**src/rtl/icu_fill_sequencer.sv**
```systemverilog
`timescale 1ns/1ps
// Icache line-fill sequencer: fetches a four-word line from the bus interface, writes it into
// the icache RAM as half-doubleword writes, and shares the RAM port with fetch-unit reads.
module icu_fill_sequencer #(
    parameter int IC_MSB     = 13,
    parameter int LINE_WORDS = 4
) (
    input  logic              clk,
    input  logic              reset_l,
    input  logic              test_mode,
    input  logic              fill_req,
    input  logic [27:0]       fill_addr,
    output logic              fill_busy,
    output logic              fill_done,
    output logic              fill_err,
    output logic              biu_req,
    output logic [27:0]       biu_addr,
    input  logic              biu_gnt,
    input  logic [31:0]       biu_data,
    input  logic              biu_data_vld,
    input  logic              biu_err,
    input  logic              ifu_rd,
    input  logic [IC_MSB-3:0] ifu_addr,
    output logic              ifu_stall,
    output logic [IC_MSB-3:0] icu_addr,
    output logic [31:0]       icu_din,
    output logic [1:0]        icu_ram_we,
    output logic              icu_enable
);

    localparam logic [1:0] LAST_WORD = 2'(LINE_WORDS - 1);

    typedef enum logic [2:0] {
        ST_IDLE  = 3'd0,
        ST_REQ   = 3'd1,
        ST_DATA  = 3'd2,
        ST_CMPL  = 3'd3,
        ST_ABORT = 3'd4
    } state_t;

    state_t              r_state;
    state_t              w_state_nxt;
    logic [27:0]         r_line;
    logic [1:0]          r_cnt;
    logic                w_fill_accept;
    logic                w_wr_accept;
    logic                w_last;

    logic                r_biu_req;
    logic                r_fill_busy;
    logic                r_fill_done;
    logic                r_fill_err;
    logic [IC_MSB-3:0]   r_icu_addr;
    logic [31:0]         r_icu_din;
    logic [1:0]          r_icu_we;
    logic                r_icu_en;

    logic                w_biu_req_nxt;
    logic                w_fill_busy_nxt;
    logic                w_fill_done_nxt;
    logic                w_fill_err_nxt;
    logic [IC_MSB-3:0]   w_icu_addr_nxt;
    logic [31:0]         w_icu_din_nxt;
    logic [1:0]          w_icu_we_nxt;
    logic                w_icu_en_nxt;

    assign w_fill_accept = (r_state == ST_IDLE) && fill_req && !test_mode;
    // An error beat never counts as data, even if vld is also high.
    assign w_wr_accept   = (r_state == ST_DATA) && biu_data_vld && !biu_err;
    assign w_last        = w_wr_accept && (r_cnt == LAST_WORD);

    assign ifu_stall  = w_wr_accept | test_mode;
    assign biu_req    = r_biu_req;
    assign biu_addr   = r_line;
    assign fill_busy  = r_fill_busy;
    assign fill_done  = r_fill_done;
    assign fill_err   = r_fill_err;
    assign icu_addr   = r_icu_addr;
    assign icu_din    = r_icu_din;
    assign icu_ram_we = r_icu_we;
    assign icu_enable = r_icu_en;

    // Fill FSM state register.
    always_ff @(posedge clk or negedge reset_l) begin
        if (!reset_l) begin
            r_state <= ST_IDLE;
        end else begin
            r_state <= w_state_nxt;
        end
    end

    // Fill FSM next-state decode.
    always_comb begin
        w_state_nxt = r_state;
        case (r_state)
            ST_IDLE: begin
                if (w_fill_accept) w_state_nxt = ST_REQ;
                else               w_state_nxt = ST_IDLE;
            end
            ST_REQ: begin
                if (biu_gnt) w_state_nxt = ST_DATA;
                else         w_state_nxt = ST_REQ;
            end
            ST_DATA: begin
                if (biu_err)     w_state_nxt = ST_ABORT;
                else if (w_last) w_state_nxt = ST_CMPL;
                else             w_state_nxt = ST_DATA;
            end
            ST_CMPL:  w_state_nxt = ST_IDLE;
            ST_ABORT: w_state_nxt = ST_IDLE;
            default:  w_state_nxt = ST_IDLE;
        endcase
    end

    // Latched line address and word counter.
    always_ff @(posedge clk or negedge reset_l) begin
        if (!reset_l) begin
            r_line <= 28'h0000000;
            r_cnt  <= 2'd0;
        end else begin
            if (w_fill_accept) r_line <= fill_addr;
            else               r_line <= r_line;

            if ((r_state == ST_REQ) && biu_gnt) r_cnt <= 2'd0;
            else if (w_wr_accept)               r_cnt <= r_cnt + 2'd1;
            else                                r_cnt <= r_cnt;
        end
    end

    // Output decode: next values of every registered output, fill write wins the RAM port.
    always_comb begin
        w_biu_req_nxt   = (w_state_nxt == ST_REQ);
        w_fill_busy_nxt = (w_state_nxt != ST_IDLE);
        w_fill_done_nxt = (w_state_nxt == ST_CMPL);
        w_fill_err_nxt  = (w_state_nxt == ST_ABORT);
        w_icu_addr_nxt  = r_icu_addr;
        w_icu_din_nxt   = r_icu_din;
        w_icu_we_nxt    = 2'b00;
        w_icu_en_nxt    = 1'b1;
        if (test_mode) begin
            w_icu_we_nxt = 2'b00;
            w_icu_en_nxt = 1'b1;
        end else if (w_wr_accept) begin
            w_icu_addr_nxt = {r_line[IC_MSB-4:0], r_cnt[1]};
            w_icu_din_nxt  = biu_data;
            w_icu_we_nxt   = r_cnt[0] ? 2'b01 : 2'b10;
            w_icu_en_nxt   = 1'b0;
        end else if (ifu_rd) begin
            w_icu_addr_nxt = ifu_addr;
            w_icu_we_nxt   = 2'b00;
            w_icu_en_nxt   = 1'b0;
        end else begin
            w_icu_we_nxt = 2'b00;
            w_icu_en_nxt = 1'b1;
        end
    end

    // Output registers.
    always_ff @(posedge clk or negedge reset_l) begin
        if (!reset_l) begin
            r_biu_req   <= 1'b0;
            r_fill_busy <= 1'b0;
            r_fill_done <= 1'b0;
            r_fill_err  <= 1'b0;
            r_icu_addr  <= {(IC_MSB-2){1'b0}};
            r_icu_din   <= 32'h00000000;
            r_icu_we    <= 2'b00;
            r_icu_en    <= 1'b1;
        end else begin
            r_biu_req   <= w_biu_req_nxt;
            r_fill_busy <= w_fill_busy_nxt;
            r_fill_done <= w_fill_done_nxt;
            r_fill_err  <= w_fill_err_nxt;
            r_icu_addr  <= w_icu_addr_nxt;
            r_icu_din   <= w_icu_din_nxt;
            r_icu_we    <= w_icu_we_nxt;
            r_icu_en    <= w_icu_en_nxt;
        end
    end

endmodule

```
**config.mk**
```make
export PLATFORM = asap7
export DESIGN_NAME = icu_fill_sequencer
export DESIGN_NICKNAME = d
export VERILOG_FILES = /design/src/rtl/icu_fill_sequencer.sv
export SDC_FILE = /design/constraint.sdc
export NUM_CORES = 1
export LEC_CHECK = 0
export BUFFER_PORTS_ARGS = -buffer_cell BUFx4_ASAP7_75t_R
export CORE_UTILIZATION = 45
export CORNER = WC
export CTS_CLUSTER_DIAMETER = 40
export CTS_CLUSTER_SIZE = 14
export DETAILED_ROUTE_END_ITERATION = 10
export PLACE_DENSITY = 0.8
export RECOVER_POWER = 50
export SLEW_MARGIN = 20
export SYNTH_ARGS = -nofsm -noshare
export SYNTH_HDL_FRONTEND = slang
export SYNTH_SLANG_ARGS = --single-unit
```
**constraint.sdc**
```tcl
# times in ps, capacitances in fF
create_clock -name clk -period 890 [get_ports clk]
set_clock_uncertainty 10 [all_clocks]
set_input_delay 89 -clock clk [delete_from_list [all_inputs] [get_ports clk]]
set_output_delay 89 -clock clk [all_outputs]
set_load 10 [all_outputs]
```
# After elaboration in Yosys (flattened, before gate mapping)
# Cells that the tools add are included.
# totals
ff_bits,83
in_bits,79
word_cells,49
out_inout_bits,79
# classes
eq_ne,6
bitwise,2
n_reduce_logical,14
muxes,15
add_sub_neg,1
# ops
operator,n
$mux 11,2
$mux 2,6
$pmux 3 s3,1
$eq 3x1->1 const B,2
$eq 3x2->1 const B,2
$logic_and 1x1->1,6
$mux 1,5
$reduce_and 2->1,2
$reduce_bool 2->1,2
$eq 3x3->1 const B,1
$logic_not 3->1,1
$mux 3,1
$reduce_bool 3->1,1
$add 2x1->2 const B,1
$eq 2x2->1 const B,1
$logic_not 1->1,2
$not 1->1,1
$or 1x1->1,1

# Depth between registers and ports, before layout
# Gate-level depths: netlist of the first run.
# logic_depth
depth_word,8
depth_mapped,8
mapped_depth_nobuf,4

# Worst setup path before layout of the first run
# Ideal clock, no wire load.
# synth_timing
path_kind,register -> output
startpoint,reg r_state[0]
endpoint,out ifu_stall
required_time_ps,791.0
arrival_time_ps,323.5
n_path_buf,2
path_slack_ps,467.5
stages_incl_launch_ff,6
path_cell_list,DFFASRHQNx1 -> BUFx6f -> NAND2x2 -> OR4x2 -> BUFx6f -> NAND2x1
# synth_between
elab_chain_len,4
# synth_rtl
item,line_no,rtl
"start, declared",41,state_t r_state;
"start signal, assigned",88,r_state <= w_state_nxt;
$eq 3x2->1,69,assign w_wr_accept = (r_state == ST_DATA) && biu_data_vld && !biu_err;
$logic_and 1x1->1 (2 in a row),69,
$or 1x1->1,72,assign ifu_stall = w_wr_accept | test_mode;
"end, declared",24,"output logic ifu_stall,"
# No other way between the ends.

# Worst setup path after layout of the first run
# Same ends and word-level chain as after synthesis.

==> reports/metrics.cfg, run 1 <==
[status]
status=finished, violations left
violations=slew limit

[worst_setup_path]
rr_worst_depth=5
worstPathRequired_ps=791
arrival_ps=455
cp_num_buf_inv=1
r2r-start=r_state[0]$_DFF_PN0_
crit_family=simple AND/OR/NAND/NOR gates
reg2reg_slack_ps=381
worst_setup_path_start_kind=flop
critPathSlowestCell=DFFASRHQNx1
r2r-end=icu_addr[5]$_DFFE_PN0P_
worstPathCellList=NAND2x2 -> OR4x2 -> NAND2x1 -> BUFx4
crit_path_end_kind=primary output
path_class=flop to primary output
crit_fanout=14
max_stage_delay_ps=136

[cts]
clock_path_buffers=2
cts_tree=built
cts_buffers=9
ctsResizeCount=0
insertion_delay_ps=91
cts_root_buf=BUFx4
path_clk_slew_ps=38
cts_setup_buffers=0
cts-hold-fix-buffers=0
cts.sinks=82
htreeDepth=3

[synthesis]
ys_seq_area_frac=0.561
synth-async-reset-ratio=1.00
ys_types=27
syn_area_um2=55.4
ys_warn_count=1
yosys_register_bits=82
synthFlopType=DFFASRHQNx1
synth_common_cells=INVx1, DFFASRHQNx1, AO21x1
synth.area.top_cells=DFFASRHQNx1, AO21x1, INVx1
synth.most_common_cell=INVx1
synth_top_area_share=0.561
avgSynthCellArea_um2=0.143
netlist_instances=388
synth.largest_area_cell=DFFASRHQNx1

[sta]
fmax_ghz=1.81
setup_violations=0
tightestPinTransition_ps=328
layout_min_cycle_time_ps=554
report.final.hold_viol_count=0
tns_ps=0
period_share=0.622
slew_headroom=-0.0258
drv_slew=38
rsz0062_at_grt=no

[layout]
final.fill_count=653
fin_nets=688
multi_input_area_um2=16.8
seq_area_um2=31.1
antennaDiodeCount=0
syn2layout_area_growth_pct=36.4
layout-drive-gt1-share=0.336

[grt]
use_m4=0.0583
grt_pass1_wl_mm=1.90
grt_overflow=0
busiest_layer=M2
m3_usage=0.156
grt_max_degree=48
grt_pass1_vias=3951
grt_usage=0.0869
grt_use_m2=0.186

[placed_design]
dp_hpwl_um=939
port_buffers=157
globalplace.congestion=0.565

[floorplan]
core_um2=120
dieArea_um2=172
chipWidth_um=13.1
io-pin-count=158
die_h_um=13.1
start_util=0.464
rows=40

[min_path]
worstHoldPathCells=2
min_to=biu_addr[12]$_DFFE_PN0P_
hold_path_class=primary input to flop
hold_start=fill_addr[12]

[route]
drtAntennaViolNets=0
drt_iter0_drc=153
drc=0
wl_per_cell_um=1.75
vias_per_cell=6.03
num_vias=4183
first_pass_iters=3
wl_mm=1.21

[power_and_ir_drop]
peakVddDrop_v=0.00367
total_power_uw=504
p_leak_nw=754
power.density_nw_per_um2=6670

[flow_run]
maxCapViolCount=0

[cell type report]
type,count,area share
inverter,90,0.0523
timing repair buffer,164,0.208
sequential,82,0.411
clock buffer,14,0.0249
multi-input combinational,180,0.223
clock inverter,2,0.00212
tap,80,0.0309
tie,82,0.0475
[state kept, by name, summed over array words and instances (netlist names), 2 cells and up]
name,cells
icu_addr,11
r_cnt,2
icu_din,32
biu_addr,28
icu_ram_we,2
r_state,2
[cell families after synthesis]
group	count (synthesis)	synth area share
xor gates and xnor gates	1	0.00289
other	1	0.000789
AOI/OAI and AO/OA	77	0.130
buffers and inverters	125	0.134
and+or+nand+nor	102	0.171
DFF	82	0.561
[power by group]
group / internal, mW / total (mW) / leakage [nW] / switching (mW)
registers: 0.133 / 0.153 / 186 / 0.0200
clock network: 0.0320 / 0.0598 / 36.7 / 0.0278
logic: 0.0946 / 0.291 / 531 / 0.196
total: 0.260 / 0.504 / 754 / 0.244
[worst reg2reg max path: cells and delay by family (launching register included)]
family / cells / stage delay, ps
AO/OA/AOI/OAI: 1 / 59
buffers and inverters: 1 / 91
flip-flops: 1 / 136
AND/OR/NAND/NOR: 3 / 184
[through the flow]
| step | hold WS [ps] | setup WS (ps) | util | instances | cell area, µm² |
|---|---|---|---|---|---|
| after floorplan | 36.2 | 468 | - | 469 | 59.0 |
| after global placement | 91.9 | 372 | 0.621 | 676 | 74.2 |
| after detailed placement | 92.0 | 364 | 0.621 | 676 | 74.2 |
| after CTS | 14.5 | 333 | 0.638 | 692 | 76.3 |
| after global routing | 17.6 | 313 | 0.632 | 694 | 75.6 |
| final | 24.3 | 336 | 0.632 | 694 | 75.6 |
[cells in the final DEF (no fill, tap or decap)]
cell           n
BUFx4        135
INVx1         89
DFFASRHQNx1   82
TIEHIx1       82
AO21x1        60
AND3x1        35
BUFx2         35
NOR2x1        28
OR3x1         24
OA211x2       11
NAND2x1        4
OA21x2         4
BUFx10         3
NAND2x2        2
AND2x2         2
BUFx8          2
BUFx3          2
INVx2          1
AND5x2         1
OR4x2          1
NOR3x1         1
OA33x2         1
AND4x2         1
AOI21x1        1
OR5x1          1
AND5x1         1
OR5x2          1
XNOR2x2        1
INVx3          1
INVx4          1
BUFx6f         1
[layer usage]
| layer | vias to the layer above | share of wire | routed length, µm |
|---|---|---|---|
| M1 | 1568 | - | - |
| M2 | 2210 | 0.35 | 420 |
| M3 | 328 | 0.43 | 524 |
| M4 | 77 | 0.17 | 204 |
| M5 | 0 | 0.054 | 65 |
| M6 | 0 | 0 | 0 |
| M7 | - | 0 | 0 |
[worst max-delay path by stage]
| stage | end | from | slack [ps] | cells past startpoint |
|---|---|---|---|---|
| CTS | ifu_stall | fill_err$_DFF_PN0_ | 333 | 4 |
| floorplan | ifu_stall | r_state[0]$_DFF_PN0_ | 468 | 5 |
| detailed placement | icu_addr[7]$_DFFE_PN0P_ | test_mode | 364 | 6 |
| finish | ifu_stall | r_state[0]$_DFF_PN0_ | 336 | 4 |
| global placement | icu_addr[8]$_DFFE_PN0P_ | test_mode | 372 | 6 |
| global route | ifu_stall | r_state[0]$_DFF_PN0_ | 313 | 4 |
No activity file was read; power rests on OpenSTA's default activity.
==> inputs of run 2 (changes only) <==
PLACE_DENSITY = 0.83   (was 0.8)
clock period = 450 ps   (was 890 ps; I/O delays follow)
==> reports/metrics.cfg, run 2 (same netlist as run 1, synthesis figures left out) <==
[route]
drtAntennaViolNets=0  ; unchanged
wl_per_cell_um=1.75  ; about the same
wl_mm=1.36  ; +12%
vias_per_cell=5.92  ; -1.8%
drc=0  ; unchanged
drt_iter0_drc=110  ; -28%
first_pass_iters=4  ; +1
num_vias=4618  ; +10%

[placed_design]
port_buffers=157  ; unchanged
globalplace.congestion=0.561  ; -0.74%
place_ws_ps=43.6  ; -321 ps
dp_hpwl_um=946  ; +0.73%

[layout]
layout_commonest_cell=BUFx4
antennaDiodeCount=0  ; unchanged
layout-drive-gt1-share=0.417  ; +0.0816
final.fill_count=559  ; -14%
mostFrequentLayoutCells=BUFx4, BUFx2, INVx1, DFFASRHQNx1, TIEHIx1
syn2layout_area_growth_pct=47.2
fin_nets=774  ; +13%
largest_register_ffs=32  ; unchanged

[sta]
setup_violations=0  ; unchanged
tns_ps=0  ; unchanged
layout_min_cycle_time_ps=438
slew_headroom=0.152  ; +0.178
report.final.hold_viol_count=0  ; unchanged
rsz0062_at_grt=no
fmax_ghz=2.28
drv_slew=0  ; -100%
setup_slack_ps=11.5  ; -324 ps
tightestPinTransition_ps=271  ; -56.8 ps
period_share=0.974

[grt]
grt_usage=0.0955  ; +0.00861
grt_pass1_wl_mm=2.07  ; +9.0%
grt_max_degree=56  ; +17%
grt_overflow=0  ; unchanged
grt_pass1_vias=4322  ; +9.4%

[floorplan]
start_util=0.464  ; unchanged
dieArea_um2=172  ; unchanged
chipWidth_um=13.1  ; unchanged
io-pin-count=158  ; unchanged
die_h_um=13.1  ; unchanged
core_um2=120  ; unchanged
rows=40  ; unchanged

[worst_setup_path]
worstPathCellList=BUFx2 -> BUFx2 -> AND5x1 -> BUFx6f -> NOR2x1 -> AO21x1
crit_fanout=55  ; +41
worstPathRequired_ps=527  ; -264 ps
crit_path_end_kind=flop
critPathSlowestCell=DFFASRHQNx1
worst_setup_path_start_kind=flop
path_class=flop to flop
setup.worst_path.start=r_state[0]$_DFF_PN0_
r2r-start=r_state[0]$_DFF_PN0_
max_stage_delay_ps=106  ; -30 ps
arrival_ps=516  ; +61 ps
cpMostUsedCell=BUFx2

[cts]
clock_path_buffers=2  ; unchanged
cts.sinks=82  ; unchanged
path_clk_slew_ps=39  ; about the same
cts_buffers=9  ; unchanged
cts_root_buf=BUFx4
htreeDepth=3  ; unchanged
insertion_delay_ps=92  ; +2 ps
cts_tree=built

[power_and_ir_drop]
p_leak_nw=837  ; +11%
power.density_nw_per_um2=12200  ; +83%
peakVddDrop_v=0.00805  ; +120%

[min_path]
hold_path_class=primary input to flop
hold_start=fill_addr[2]

[status]
status=finished, final reports clean

[flow_run]
maxCapViolCount=0  ; unchanged

## run 2: changes by cell type in the layout (fill, tap and decap cells not counted), sizes merged
cell	before	now
INV	92	95
BUF	178	261
## run 2: critical path, delay by kind of cell (launching register included)
kind,cells,cell delay (ps)
AOI/OAI and AO/OA,1,41
DFF,1,106
and+or+nand+nor,2,108
buffers and inverters,3,149
## run 2: where the power goes
| group | switching, mW | internal (mW) | total [mW] |
|---|---|---|---|
| Sequential | 0.0369 | 0.263 | 0.300 |
| Combinational | 0.397 | 0.195 | 0.592 |
| Clock | 0.0582 | 0.0471 | 0.105 |
| Total | 0.492 | 0.505 | 0.998 |
## run 2: cell type report
class	count	area, µm²	area share
multi-input combinational	180	16.8	0.206
inverter	90	3.97	0.0486
clock inverter	5	0.423	0.00518
tap	80	2.33	0.0286
sequential	82	31.1	0.381
clock buffer	11	1.33	0.0163
timing repair buffer	250	22.1	0.271
tie	82	3.59	0.0440
## run 2: layer usage
metal	part of all wire	wire length [µm]	global-route usage	up-vias
M7	0	0	0	-
M6	0	0	0	0
M5	0.039	53	0.0338	0
M4	0.17	237	0.0559	76
M3	0.47	647	0.185	399
M2	0.31	426	0.199	2403
M1	-	-	-	1740
## run 2: per-stage QoR
stage	cell area (µm²)	cells	total power, mW	hold slack, ps	utilization
2_1_floorplan	59.0	469	0.752	-7.84	-
3_3_place_gp	74.8	679	0.895	73.1	0.626
3_5_place_dp	74.8	679	0.900	74.6	0.626
4_1_cts	81.6	764	1.01	2.50	0.683
5_1_grt	81.6	780	1.03	-0.483	0.682
6_report	81.6	780	0.998	5.63	0.682
## run 2: path summary, 6_finish.rpt
kind | endpoint | cells after the start | slack (ps)
worst max-delay path | biu_addr[24]$_DFFE_PN0P_ | 6 | 12
worst min-delay path | biu_addr[2]$_DFFE_PN0P_ | 3 | 6
min in group asynchronous | icu_enable$_DFF_PN1_ | 5 | 26
worst max register to register | biu_addr[24]$_DFFE_PN0P_ | 6 | 12
max in group asynchronous | icu_din[23]$_DFFE_PN0P_ | 5 | 266
worst min register to register | icu_din[3]$_DFFE_PN0P_ | 2 | 91
## run 2: what timing repair did
action / in CTS / in global routing
setup endpoints to repair: 1 / 0
hold endpoints to repair: 103 / 16
hold buffers: 66 / 16
setup buffers: 3 / 0
==> inputs of run 3 (changes only) <==
BUFFER_PORTS_ARGS = unset   (was -buffer_cell BUFx4_ASAP7_75t_R)
CORE_UTILIZATION = 35   (was 45)
DONT_BUFFER_PORTS = 1   (was unset)
MAX_ROUTING_LAYER = M5   (was unset)
PLACE_DENSITY = 0.59   (was 0.83)
==> reports/metrics.cfg, run 3 (same netlist as run 1, synthesis figures left out) <==
[status]
status=finished, violations left
violations=slew limit

[worst_setup_path]
worstPathRequired_ps=503  ; -24 ps
crit_path_end_kind=flop
worst_setup_path_start_kind=flop
r2r-start=r_state[0]$_DFF_PN0_
arrival_ps=487  ; -29 ps
path_class=flop to flop
crit_fanout=23  ; -58%
setup.worst_path.start=r_state[0]$_DFF_PN0_

[route]
first_pass_iters=4  ; unchanged
wl_per_cell_um=1.82  ; +4.0%
wl_mm=1.37  ; +0.66%
num_vias=4514  ; -2.3%
drt_iter0_drc=136  ; +24%
drtAntennaViolNets=0  ; unchanged
vias_per_cell=5.98  ; +0.98%
drc=0  ; unchanged

[placed_design]
place_ws_ps=35.1  ; -8.43 ps
globalplace.congestion=0.657  ; +17%
dp_hpwl_um=896  ; -5.3%
port_buffers=0  ; -100%

[flow_run]
maxCapViolCount=0  ; unchanged

[layout]
mostFrequentLayoutCells=BUFx2, INVx1, DFFASRHQNx1, TIEHIx1, AO21x1
syn2layout_area_growth_pct=37.9
antennaDiodeCount=0  ; unchanged
layout_commonest_cell=BUFx2
fin_nets=738  ; -4.7%
layout-drive-gt1-share=0.388  ; -0.0295
largest_register_ffs=32  ; unchanged

[floorplan]
dieArea_um2=213  ; +24%
core_um2=156  ; +30%
io-pin-count=158  ; unchanged
die_h_um=14.6  ; +11%
start_util=0.356  ; -0.107
chipWidth_um=14.6  ; +11%
rows=46  ; +15%

[power_and_ir_drop]
peakVddDrop_v=0.00256  ; -68%
power.density_nw_per_um2=12300  ; +0.90%
p_comb_frac=0.566  ; -0.028
swShare=0.510  ; +0.0167
clkPwrFrac=0.116  ; +0.010
p_leak_nw=758  ; -9.5%
p_int_uw=462  ; -8.6%
p_seq_frac=0.318  ; +0.017
power_switching_uw=481  ; -2.3%
total_power_uw=943  ; -5.5%

[sta]
rsz0062_at_grt=no
layout_min_cycle_time_ps=434  ; -4.40 ps
slew_headroom=-0.790  ; -0.941
setup_slack_ps=15.9  ; +4.40 ps
tightestPinTransition_ps=573  ; +301 ps
report.final.hold_viol_count=0  ; unchanged
tns_ps=0  ; unchanged
period_share=0.965  ; -0.00979
drv_slew=82  ; +82
setup_violations=0  ; unchanged
fmax_ghz=2.30  ; +1.0%

[cts]
cts.sinks=82  ; unchanged
cts_root_buf=BUFx4
cts_buffers=9  ; unchanged
path_clk_slew_ps=34  ; -4 ps
cts_tree=built
insertion_delay_ps=92  ; about the same
clock_path_buffers=2  ; unchanged
htreeDepth=3  ; unchanged

[grt]
grt_pass1_wl_mm=2.04  ; -1.6%
grt_max_degree=82  ; +46%
grt_pass1_vias=4076  ; -5.7%
grt_overflow=0  ; unchanged
grt_usage=0.0998  ; +0.00438

[min_path]
hold_path_class=primary input to flop
hold_start=fill_req

==> run 3: cell types whose count changed in the layout (fill, tap and decap cells not counted), sizes merged <==
cell / delta
BUF: -33
INV: -4
==> run 3: repair_timing <==
item	4_1_cts	5_1_grt
pin swaps	1	0
endpoints found under the setup margin	1	40
hold buffers	117	57
hold endpoints to repair	160	47
setup buffers	4	3
==> run 3: layer usage <==
layer	track usage	vias to the layer above	wire (µm)
M1	-	1667	-
M5	0.0341	0	66
M6	-	0	0
M2	0.169	2357	489
M3	0.137	416	600
M4	0.0408	74	217
M7	-	-	0
==> run 3: metrics by stage <==
step           std cells  cell area (µm²)   util  hold slack, ps
3_5_place_dp         559             61.1  0.393            3.07
2_1_floorplan        469             59.0      -           -7.84
6_report             755             76.4  0.491            8.63
5_1_grt              755             76.4  0.491            2.94
3_3_place_gp         559             61.1  0.393            6.70
4_1_cts              695             71.9  0.462           -38.9
==> run 3: worst max-delay path: stages, from the launching register on <==
cell and delay [ps]:
DFFASRHQNx1 107, BUFx2 57, AND5x2 89, BUFx12f 45, AND3x1 39, BUFx2 28
AO21x1 23
==> run 3: final timing paths <==
| kind | cells after the start | slack (ps) | to |
|---|---|---|---|
| setup / recovery | 6 | 16 | icu_din[21]$_DFFE_PN0P_ |
| hold / removal | 4 | 9 | biu_req$_DFF_PN0_ |
| setup reg to reg | 6 | 16 | icu_din[21]$_DFFE_PN0P_ |
| hold reg to reg | 2 | 98 | biu_addr[20]$_DFFE_PN0P_ |
| max in group asynchronous | 5 | 132 | icu_addr[5]$_DFFE_PN0P_ |
| min in group asynchronous | 5 | 18 | icu_enable$_DFF_PN1_ |
==> run 3: layout make-up <==
type                       count  area (µm²)
clock inverter                 1      0.0729
inverter                      90        3.97
multi-input combinational    180        17.0
sequential                    82        31.1
tap                           92        2.68
timing repair buffer         214        16.3
fill                         733        79.2
clock buffer                  14        1.72
tie                           82        3.59
==> run 3: power groups by stage <==
stage	sequential [mW]	clock [mW]	combinational [mW]
after floorplan	0.297	0	0.455
after global placement	0.306	0	0.476
after detailed placement	0.307	0	0.477
after CTS	0.299	0.111	0.520
after global routing	0.304	0.117	0.550
final	0.300	0.110	0.533
